[src/rtl/mac_dot_sequencer.sv]
`timescale 1ns/1ps
// Operand-side controller for the 4-bit-scaled MAC: clears it, feeds VEC_LEN pairs, drains the pipeline,
// then rescales the accumulator to 16 bits. Define MAC_SEQ_SAT_EN to saturate instead of wrapping.
module mac_dot_sequencer #(
  parameter int VEC_LEN   = 8,
  parameter int PIPE_LAT  = 2,
  parameter int OUT_SHIFT = 8
) (
  input  logic        clk,
  input  logic        reset,
  input  logic        start,
  output logic        busy,
  input  logic        in_valid,
  output logic        in_ready,
  input  logic [15:0] a_data,
  input  logic [15:0] b_data,
  output logic        mac_rst,
  output logic        mac_ce,
  output logic [15:0] mac_a,
  output logic [15:0] mac_b,
  input  logic [31:0] mac_result,
  output logic        out_valid,
  input  logic        out_ready,
  output logic [15:0] out_data,
  output logic        out_sat
);

  localparam int CW = (VEC_LEN > 1) ? $clog2(VEC_LEN) : 1;
  localparam int DW = (PIPE_LAT > 0) ? $clog2(PIPE_LAT + 1) : 1;
  localparam logic [CW-1:0] LAST_PAIR = CW'(VEC_LEN - 1);
  localparam logic [DW-1:0] DRAIN_END = DW'(PIPE_LAT);

  typedef enum logic [2:0] {S_IDLE, S_CLEAR, S_FEED, S_DRAIN, S_OUTPUT} state_t;

  state_t             state;
  logic [CW-1:0]      pair_cnt;
  logic [DW-1:0]      drain_cnt;
  logic signed [47:0] scaled;
  logic [15:0]        conv_data;

`ifdef MAC_SEQ_SAT_EN
  localparam logic signed [47:0] SAT_MAX = 48'sd32767;
  localparam logic signed [47:0] SAT_MIN = -48'sd32768;
  logic conv_sat;
  logic sat_q;
  assign out_sat = sat_q;
`else
  logic unused_scaled_hi;
  assign unused_scaled_hi = ^scaled[47:16];
  assign out_sat = 1'b0;
`endif

  always_comb begin
    // NOTE: every variable written here gets a default first, so no path can infer a latch.
    scaled    = $signed({{16{mac_result[31]}}, mac_result}) <<< OUT_SHIFT;
    conv_data = scaled[15:0];
`ifdef MAC_SEQ_SAT_EN
    conv_sat = 1'b0;
    if (scaled > SAT_MAX) begin
      conv_data = 16'h7FFF;
      conv_sat  = 1'b1;
    end else if (scaled < SAT_MIN) begin
      conv_data = 16'h8000;
      conv_sat  = 1'b1;
    end
`endif
  end

  assign busy     = (state != S_IDLE);
  assign in_ready = (state == S_FEED);
  // The MAC clear follows reset directly so the accumulator is held cleared for the whole reset.
  assign mac_rst  = reset && (state != S_CLEAR);

  always_ff @(posedge clk or negedge reset) begin
    if (!reset) begin
      state     <= S_IDLE;
      pair_cnt  <= '0;
      drain_cnt <= '0;
      mac_ce    <= 1'b0;
      mac_a     <= '0;
      mac_b     <= '0;
      out_valid <= 1'b0;
      out_data  <= '0;
`ifdef MAC_SEQ_SAT_EN
      sat_q     <= 1'b0;
`endif
    end else begin
      // NOTE: non-blocking assignments throughout, so every register samples pre-edge values;
      // mac_ce defaults low and only a FEED handshake raises it.
      mac_ce <= 1'b0;
      unique case (state)
        S_IDLE: begin
          if (start) state <= S_CLEAR;
        end
        S_CLEAR: begin
          pair_cnt <= '0;
          state    <= S_FEED;
        end
        S_FEED: begin
          if (in_valid) begin
            mac_a  <= a_data;
            mac_b  <= b_data;
            mac_ce <= 1'b1;
            if (pair_cnt == LAST_PAIR) begin
              pair_cnt  <= '0;
              drain_cnt <= '0;
              state     <= S_DRAIN;
            end else begin
              pair_cnt <= pair_cnt + 1'b1;
            end
          end
        end
        S_DRAIN: begin
          // The last product reaches the accumulator PIPE_LAT cycles after its ce pulse.
          if (drain_cnt == DRAIN_END) begin
            out_data  <= conv_data;
`ifdef MAC_SEQ_SAT_EN
            sat_q     <= conv_sat;
`endif
            out_valid <= 1'b1;
            state     <= S_OUTPUT;
          end else begin
            drain_cnt <= drain_cnt + 1'b1;
          end
        end
        S_OUTPUT: begin
          if (out_ready) begin
            out_valid <= 1'b0;
            state     <= S_IDLE;
          end
        end
        default: state <= S_IDLE;
      endcase
    end
  end

endmodule

[config.mk]
export PLATFORM = asap7
export DESIGN_NAME = mac_dot_sequencer
export DESIGN_NICKNAME = d
export VERILOG_FILES = /design/src/rtl/mac_dot_sequencer.sv
export SDC_FILE = /design/constraint.sdc
export NUM_CORES = 1
export LEC_CHECK = 0
export BUFFER_PORTS_ARGS = -buffer_cell BUFx4_ASAP7_75t_R
export CORE_MARGIN = 0.5
export CORE_UTILIZATION = 40
export CORNER = WC
export DETAILED_ROUTE_END_ITERATION = 7
export MAX_ROUTING_LAYER = M5
export PLACE_DENSITY = 0.71
export SLEW_MARGIN = 20
export SYNTH_ARGS = -nofsm -noshare
export SYNTH_HDL_FRONTEND = slang
export SYNTH_SLANG_ARGS = --single-unit
[constraint.sdc]
# times in ps, capacitances in fF
create_clock -name clk -period 310 [get_ports clk]
set_clock_uncertainty 5 [all_clocks]
set_input_delay 62 -clock clk [delete_from_list [all_inputs] [get_ports clk]]
set_output_delay 62 -clock clk [all_outputs]
set_load 5 [all_outputs]
==> summary.txt, run 1 <==
MIN PATH
------------------------------------------------------------------------------------
Min-Delay Path Class .................................................. input pin to flop
Hold Path Origin ......................................................    out_ready

POWER
------------------------------------------------------------------------------------
Part of the total power dissipated in combinational logic .............        0.670
Relative contribution of the clock network to total power .............        0.073
Sequential cell fraction of total power ...............................        0.257
Internal power ........................................................       698 uW
Power per cell area ................................................... 18,400 mW/mm2
Pleak .................................................................       785 nW
Sum of internal, switching and leakage power ..........................      1.12 mW
NetSw .................................................................       425 uW
Maximum ir drop on the vdd rail .......................................      5.84 mV
Switching portion of total power ......................................        0.378

PLACE
------------------------------------------------------------------------------------
I/O Buffers ...........................................................           89
Worst setup slack before clock tree synthesis .........................     -58.2 ps
Routability Congestion ................................................        0.518
Post-DP HPWL ..........................................................       470 um

ROUTING
------------------------------------------------------------------------------------
Routed wire length ....................................................       801 um
Violation count after the first detailed-routing iteration ............           45
Final routed wire length divided by cell count ........................      1.47 um
Vias per Instance .....................................................         5.36
Pre-Repair DR Iteration Count .........................................            3
Remaining number of nets flagged by the antenna check after routing ...            0
Number of DRC violations after detailed routing .......................            0
Vias post-DR ..........................................................        2,919

GRT
------------------------------------------------------------------------------------
Pin count of the biggest net entering global routing ..................           51
First-pass GRT wire length ............................................      1240 um
Vias in the first global route ........................................        2,817
Overall fraction of global-route tracks in use ........................        0.114
GRT overflow ..........................................................            0

FLOORPLANNING
------------------------------------------------------------------------------------
Floorplan core area ...................................................     85.8 um2
Die Wd ................................................................      10.4 um
Overall die area ......................................................      108 um2
Effective utilization at floorplan ....................................        0.412
Boundary Pins .........................................................          123
Standard-cell row count ...............................................           34
Die Y-Extent ..........................................................      10.4 um

TIMING
------------------------------------------------------------------------------------
Final Hold Violating Endpoints ........................................            0
Unrepaired setup endpoints after global routing .......................         true
Post-route clock period utilization ...................................         1.37
Post-route worst setup slack ..........................................      -115 ps
Max-slew violation count ..............................................            0
Max frequency .........................................................     2.35 GHz
Slew headroom .........................................................        0.775
Setup violators final .................................................           75
Worst Tran Pin Value ..................................................      72.1 ps
Time the worst path needs with I/O delays and setup ...................       425 ps

SYNTHESIS
------------------------------------------------------------------------------------
Yosys cell types ......................................................           29
Synth Cell Area .......................................................     35.3 um2
Post-synth ARST share .................................................         1.00
Number of register bits inferred by synthesis .........................           50
Count of warnings emitted by yosys ....................................            1
Syn avg cell area .....................................................    0.147 um2
Part of the Yosys area used for sequential elements ...................        0.537
Leading register cell type out of synthesis ........................... DFFASRHQNx1_ASAP7_75t_R
Cell count after synthesis ............................................          241

RUN STATUS
------------------------------------------------------------------------------------
Outcome ............................................................... finished with violations
Violations in the final reports ....................................... setup timing

LAYOUT
------------------------------------------------------------------------------------
Share of the core filled with cells in the final layout ...............        0.713
Layout fillers ........................................................          437
Nets ..................................................................          545
Most common library cell in the layout ignoring fill and taps ......... BUFx2_ASAP7_75t_R
Leading cell types in the layout, fill and taps excluded .............. BUFx2_ASAP7_75t_R (82), DFFASRHQNx1_ASAP7_75t_R (50), TIEHIx1_ASAP7_75t_R (50), BUFx6f_ASAP7_75t_R (49), BUFx4_ASAP7_75t_R (44)
Count of antenna diodes in the layout .................................            0
Ratio of cells with drive above 1 in the final layout .................        0.629
Area added between synthesis and finish ...............................        73.1%

CTS
------------------------------------------------------------------------------------
Cell at the root of the clock tree .................................... BUFx2_ASAP7_75t_R
CTS sink cnt ..........................................................           50
Cts bufs inserted .....................................................            5
Max Root-Sink Buffers .................................................            2
CTS tree ..............................................................        built
Clock transition at the registers of the reported paths ...............        72 ps
Number of H-tree levels ...............................................            2
Clock latency on the worst-skew pair ..................................        86 ps

WORST SETUP PATH
------------------------------------------------------------------------------------
Crit end category ..................................................... primary output
CP startpoint kind ....................................................         flop
Reg-to-Reg Start ...................................................... state[0]$_DFFE_PN0P_
Count of buffering cells on the critical path with inverters included .            2
Slowest cell delay on critical path ...................................       114 ps
Required time of the worst setup path .................................       243 ps
CP max-delay cell ..................................................... DFFASRHQNx1_ASAP7_75t_R
Kind of cell adding the most delay to the critical path ...............   flip-flops
Largest fanout on the critical path ...................................            2
Crit path arrival time ................................................       358 ps
Startpoint of the most critical setup path ............................ state[0]$_DFFE_PN0P_
Crit path cell chain .................................................. BUFx3, OR3x1, AND2x2, BUFx6f
Critical path class ................................................... flop to primary output

JOB
------------------------------------------------------------------------------------
Number of violations of the max-capacitance limit .....................            0

## synth_stat cells, types with 2 or more instances
cell type | number | share of area
DFFASRHQNx1_ASAP7_75t_R | 50 | 0.54
INVx1_ASAP7_75t_R | 49 | 0.061
AO21x2_ASAP7_75t_R | 27 | 0.078
AND2x2_ASAP7_75t_R | 26 | 0.064
BUFx2_ASAP7_75t_R | 13 | 0.027
NAND2x1_ASAP7_75t_R | 11 | 0.027
OA21x2_ASAP7_75t_R | 11 | 0.032
OR3x1_ASAP7_75t_R | 8 | 0.020
AND2x4_ASAP7_75t_R | 7 | 0.029
AO21x1_ASAP7_75t_R | 6 | 0.015
BUFx6f_ASAP7_75t_R | 6 | 0.025
AND3x1_ASAP7_75t_R | 4 | 0.0099
AOI21x1_ASAP7_75t_R | 3 | 0.0099
OAI21x1_ASAP7_75t_R | 3 | 0.0099
OR2x2_ASAP7_75t_R | 2 | 0.0050
OR5x1_ASAP7_75t_R | 2 | 0.0066
## registers in the layout, indices dropped and copies added (netlist names)
| register | flops |
|---|---|
| out_valid | 1 |
| state | 3 |
| drain_cnt | 2 |
| out_data | 8 |
| mac_b | 16 |
| mac_a | 16 |
| mac_ce | 1 |
| pair_cnt | 3 |
## worst paths after layout
check / endpoint / slack, ps / cells past startpoint
max in group asynchronous: mac_a[1]$_DFFE_PN0P_ / 149 / 6
worst max-delay path: mac_rst / -115 / 4
worst min register to register: pair_cnt[2]$_DFFE_PN0P_ / 80 / 1
worst min-delay path: state[2]$_DFFE_PN0P_ / 19 / 4
worst max register to register: pair_cnt[0]$_DFFE_PN0P_ / -98 / 7
min in group asynchronous: out_data[14]$_DFFE_PN0P_ / 25 / 4
## per-layer routing
layer / global-route usage / wire, um / vias to the layer above
M5: 0.0315 / 40 / 0
M2: 0.190 / 297 / 1557
M1: - / - / 1136
M3: 0.180 / 404 / 161
M6: - / 0 / 0
M7: - / 0 / -
M4: 0.0307 / 59 / 65
## layout make-up
| cell class | count | area (um2) | share of cell area |
|---|---|---|---|
| multi-input combinational | 117 | 13.2 | 0.217 |
| clock buffer | 7 | 0.773 | 0.0126 |
| clock inverter | 1 | 0.0729 | 0.00119 |
| timing repair buffer | 187 | 20.1 | 0.328 |
| sequential | 50 | 19.0 | 0.310 |
| inverter | 51 | 2.73 | 0.0446 |
| tap | 68 | 1.98 | 0.0324 |
| tie | 59 | 2.58 | 0.0422 |
| timing repair inverter | 5 | 0.729 | 0.0119 |
## power by group through the flow
stage	sequential, mW	clock [mW]	combinational (mW)
after global placement	0.290	0	0.521
after detailed placement	0.291	0	0.524
after CTS	0.283	0.0835	0.719
after floorplan	0.288	0	0.375
final	0.289	0.0822	0.753
after global routing	0.293	0.0884	0.779
## repair_timing
item | 4_1_cts | 5_1_grt
pin swaps | 35 | 12
setup buffers | 39 | 22
hold buffers | 1 | 10
setup endpoints to repair | 95 | 95
cloned | 7 | 0
endpoints found under the hold margin | 1 | 13
gates resized for setup | 164 | 30
## logic make-up (layout without fill, tap and decap cells)
kind of cell           count (synthesis)  after routing  share of synthesized area
other                                  2             59                    0.00248
buffers and inverters                 72            251                      0.127
AND/OR/NAND/NOR                       64             64                      0.176
flip-flops                            50             50                      0.537
AO/OA/AOI/OAI                         53             53                      0.158
## worst register-to-register path, stage by stage (launching register included)
cell	delay, ps
DFFASRHQNx1_ASAP7_75t_R	114
BUFx2_ASAP7_75t_R	49
NAND2x2_ASAP7_75t_R	22
OR3x1_ASAP7_75t_R	40
BUFx10_ASAP7_75t_R	56
BUFx6f_ASAP7_75t_R	36
AND3x1_ASAP7_75t_R	34
AO21x1_ASAP7_75t_R	24
## metrics by stage
| step | instance area, um2 | setup TNS (ps) | instances | hold slack, ps |
|---|---|---|---|---|
| final | 61.1 | -3888 | 545 | 18.6 |
| after global routing | 61.1 | -5015 | 545 | 11.2 |
| after CTS | 58.3 | -3666 | 515 | 0.593 |
| after detailed placement | 48.9 | -2151 | 460 | 80.5 |
| after global placement | 48.9 | -2045 | 460 | 79.6 |
| after floorplan | 38.2 | -1373 | 298 | 28.8 |
Power figures use the tool's default switching activity.
==> inputs of run 2 (changes only) <==
--- a/config.mk
+++ b/config.mk
@@ -12,7 +12,9 @@
 export DETAILED_ROUTE_END_ITERATION = 7
 export MAX_ROUTING_LAYER = M5
 export PLACE_DENSITY = 0.71
+export REMOVE_ABC_BUFFERS = 1
 export SLEW_MARGIN = 20
 export SYNTH_ARGS = -nofsm -noshare
 export SYNTH_HDL_FRONTEND = slang
 export SYNTH_SLANG_ARGS = --single-unit
+export TNS_END_PERCENT = 30
==> summary.txt, run 2 (same netlist as run 1, synthesis figures left out) <==
FLOORPLANNING
----------------------------------------------------------------------------------
Boundary Pins .......................................................          123
Die Wd ..............................................................      10.4 um
Effective utilization at floorplan ..................................        0.412
Die Y-Extent ........................................................      10.4 um
Floorplan core area .................................................     85.8 um2
Standard-cell row count .............................................           34
Overall die area ....................................................      108 um2

WORST SETUP PATH
----------------------------------------------------------------------------------
Reg-to-Reg Start .................................................... state[1]$_DFFE_PN0P_
Crit path cell chain ................................................ BUFx3, OR3x1, AND2x2, BUFx6f
Largest fanout on the critical path .................................            2
Crit path arrival time ..............................................       351 ps
Slowest cell delay on critical path .................................       114 ps
Startpoint of the most critical setup path .......................... state[0]$_DFFE_PN0P_
Critical path class ................................................. flop to primary output
Crit end category ................................................... primary output
CP startpoint kind ..................................................         flop
Required time of the worst setup path ...............................       243 ps
CP max-delay cell ................................................... DFFASRHQNx1_ASAP7_75t_R

LAYOUT
----------------------------------------------------------------------------------
Layout fillers ......................................................          427
Most common library cell in the layout ignoring fill and taps ....... BUFx6f_ASAP7_75t_R
Share of the core filled with cells in the final layout .............        0.666
Leading cell types in the layout, fill and taps excluded ............ BUFx6f_ASAP7_75t_R (58), DFFASRHQNx1_ASAP7_75t_R (50), TIEHIx1_ASAP7_75t_R (50), BUFx4_ASAP7_75t_R (44), BUFx2_ASAP7_75t_R (35)
Count of antenna diodes in the layout ...............................            0
Number of standard cells in the final layout excluding fillers ......          499
Area added between synthesis and finish .............................        61.7%
Ratio of cells with drive above 1 in the final layout ...............        0.608
Finished Cell Area ..................................................     57.1 um2
Top Registers ....................................................... mac_a (16), mac_b (16), out_data (8)
Nets ................................................................          499

POWER
----------------------------------------------------------------------------------
Part of the total power dissipated in combinational logic ...........        0.639
Pleak ...............................................................       708 nW
Maximum ir drop on the vdd rail .....................................      5.52 mV
NetSw ...............................................................       410 uW
Switching portion of total power ....................................        0.391
Internal power ......................................................       639 uW
Power per cell area ................................................. 18,400 mW/mm2
Sequential cell fraction of total power .............................        0.280
Relative contribution of the clock network to total power ...........        0.082

TIMING
----------------------------------------------------------------------------------
Time the worst path needs with I/O delays and setup .................       418 ps
Post-route clock period utilization .................................         1.35
Max-slew violation count ............................................            0
Post-route worst setup slack ........................................      -108 ps
Slew headroom .......................................................        0.315
Setup violators final ...............................................           93
Final Hold Violating Endpoints ......................................            0
Unrepaired setup endpoints after global routing .....................         true
Max frequency .......................................................     2.39 GHz
Worst Tran Pin Value ................................................       219 ps

MIN PATH
----------------------------------------------------------------------------------
Min-Delay Path Class ................................................ input pin to flop
Hold Path Origin ....................................................   b_data[11]

ROUTING
----------------------------------------------------------------------------------
Vias post-DR ........................................................        2,703
Number of DRC violations after detailed routing .....................            0
Final routed wire length divided by cell count ......................      1.53 um
Vias per Instance ...................................................         5.42
Violation count after the first detailed-routing iteration ..........           32
Remaining number of nets flagged by the antenna check after routing .            0
Pre-Repair DR Iteration Count .......................................            3
Routed wire length ..................................................       762 um

PLACE
----------------------------------------------------------------------------------
Post-DP HPWL ........................................................       510 um
Worst setup slack before clock tree synthesis .......................     -60.5 ps
Placed cell count ...................................................          462
Routability Congestion ..............................................        0.578
I/O Buffers .........................................................           89
Area of placed instances ............................................     49.2 um2

CTS
----------------------------------------------------------------------------------
CTS tree ............................................................        built
Clock latency on the worst-skew pair ................................        87 ps
Clock transition at the registers of the reported paths .............        72 ps
Number of H-tree levels .............................................            2
Cell at the root of the clock tree .................................. BUFx2_ASAP7_75t_R
Max Root-Sink Buffers ...............................................            2
Cts bufs inserted ...................................................            5
CTS sink cnt ........................................................           50

RUN STATUS
----------------------------------------------------------------------------------
Violations in the final reports ..................................... setup timing
Outcome ............................................................. finished with violations

GRT
----------------------------------------------------------------------------------
First-pass GRT wire length ..........................................      1210 um
Overall fraction of global-route tracks in use ......................        0.113
GRT overflow ........................................................            0
Vias in the first global route ......................................        2,661
Pin count of the biggest net entering global routing ................           51

JOB
----------------------------------------------------------------------------------
Number of violations of the max-capacitance limit ...................            0

run 2: through the flow:
stage	total power, mW	hold slack, ps	TNS [ps]
floorplan	0.632	28.8	-9397
global placement	0.819	78.7	-2145
detailed placement	0.825	80.2	-2316
CTS	1.02	0.469	-3954
global route	1.08	10.4	-4990
finish	1.05	18.7	-3935
run 2: repair_timing:
| action | 4_1_cts | 5_1_grt |
|---|---|---|
| endpoints found under the setup margin | 94 | 95 |
| pin swaps | 27 | 22 |
| hold buffers | 8 | 1 |
| resized for setup | 142 | 26 |
| endpoints found under the hold margin | 8 | 1 |
| cloned | 5 | 1 |
| setup buffers | 7 | 7 |
run 2: layout make-up:
cell class,instances,area (um2),area share
inverters,51,2.76,0.0483
clock buffers,7,0.773,0.0135
repair buffers,141,16.0,0.279
multi-input cells,117,13.2,0.231
tie cells,59,2.58,0.0452
clock inverters,1,0.321,0.00562
flip-flops and latches,50,19.0,0.332
well taps,68,1.98,0.0347
repair inverters,5,0.598,0.0105
run 2: worst paths after layout:
kind                                             to  slack, ps  cells past startpoint
min reg2reg                   out_valid$_DFFE_PN0P_         76                      1
max                                         mac_rst       -108                      4
min                           mac_b[11]$_DFFE_PN0P_         19                      3
min in group asynchronous      mac_a[3]$_DFFE_PN0P_         31                      2
max reg2reg                   mac_b[12]$_DFFE_PN0P_        -82                      6
max in group asynchronous  out_data[10]$_DFFE_PN0P_        214                      2
run 2: routing by layer:
| metal | wire length, um | global-route usage | vias up |
|---|---|---|---|
| M1 | - | - | 1044 |
| M4 | 83 | 0.0426 | 47 |
| M7 | 0 | - | - |
| M3 | 389 | 0.181 | 185 |
| M6 | 0 | - | 0 |
| M5 | 27 | 0.0250 | 0 |
| M2 | 261 | 0.179 | 1427 |
run 2: power groups by stage:
| stage | Sequential [mW] | Clock [mW] | Combinational [mW] |
|---|---|---|---|
| 3_5_place_dp | 0.291 | 0 | 0.534 |
| 3_3_place_gp | 0.290 | 0 | 0.529 |
| 4_1_cts | 0.290 | 0.0870 | 0.648 |
| 6_report | 0.294 | 0.0860 | 0.671 |
| 2_1_floorplan | 0.295 | 0 | 0.337 |
| 5_1_grt | 0.298 | 0.0907 | 0.693 |
run 2: worst max-delay path, delay by kind of cell, from the launching register on:
kind | cells | cell delay [ps]
flip-flops | 1 | 114
AND/OR/NAND/NOR | 2 | 82
buffers and inverters | 2 | 68
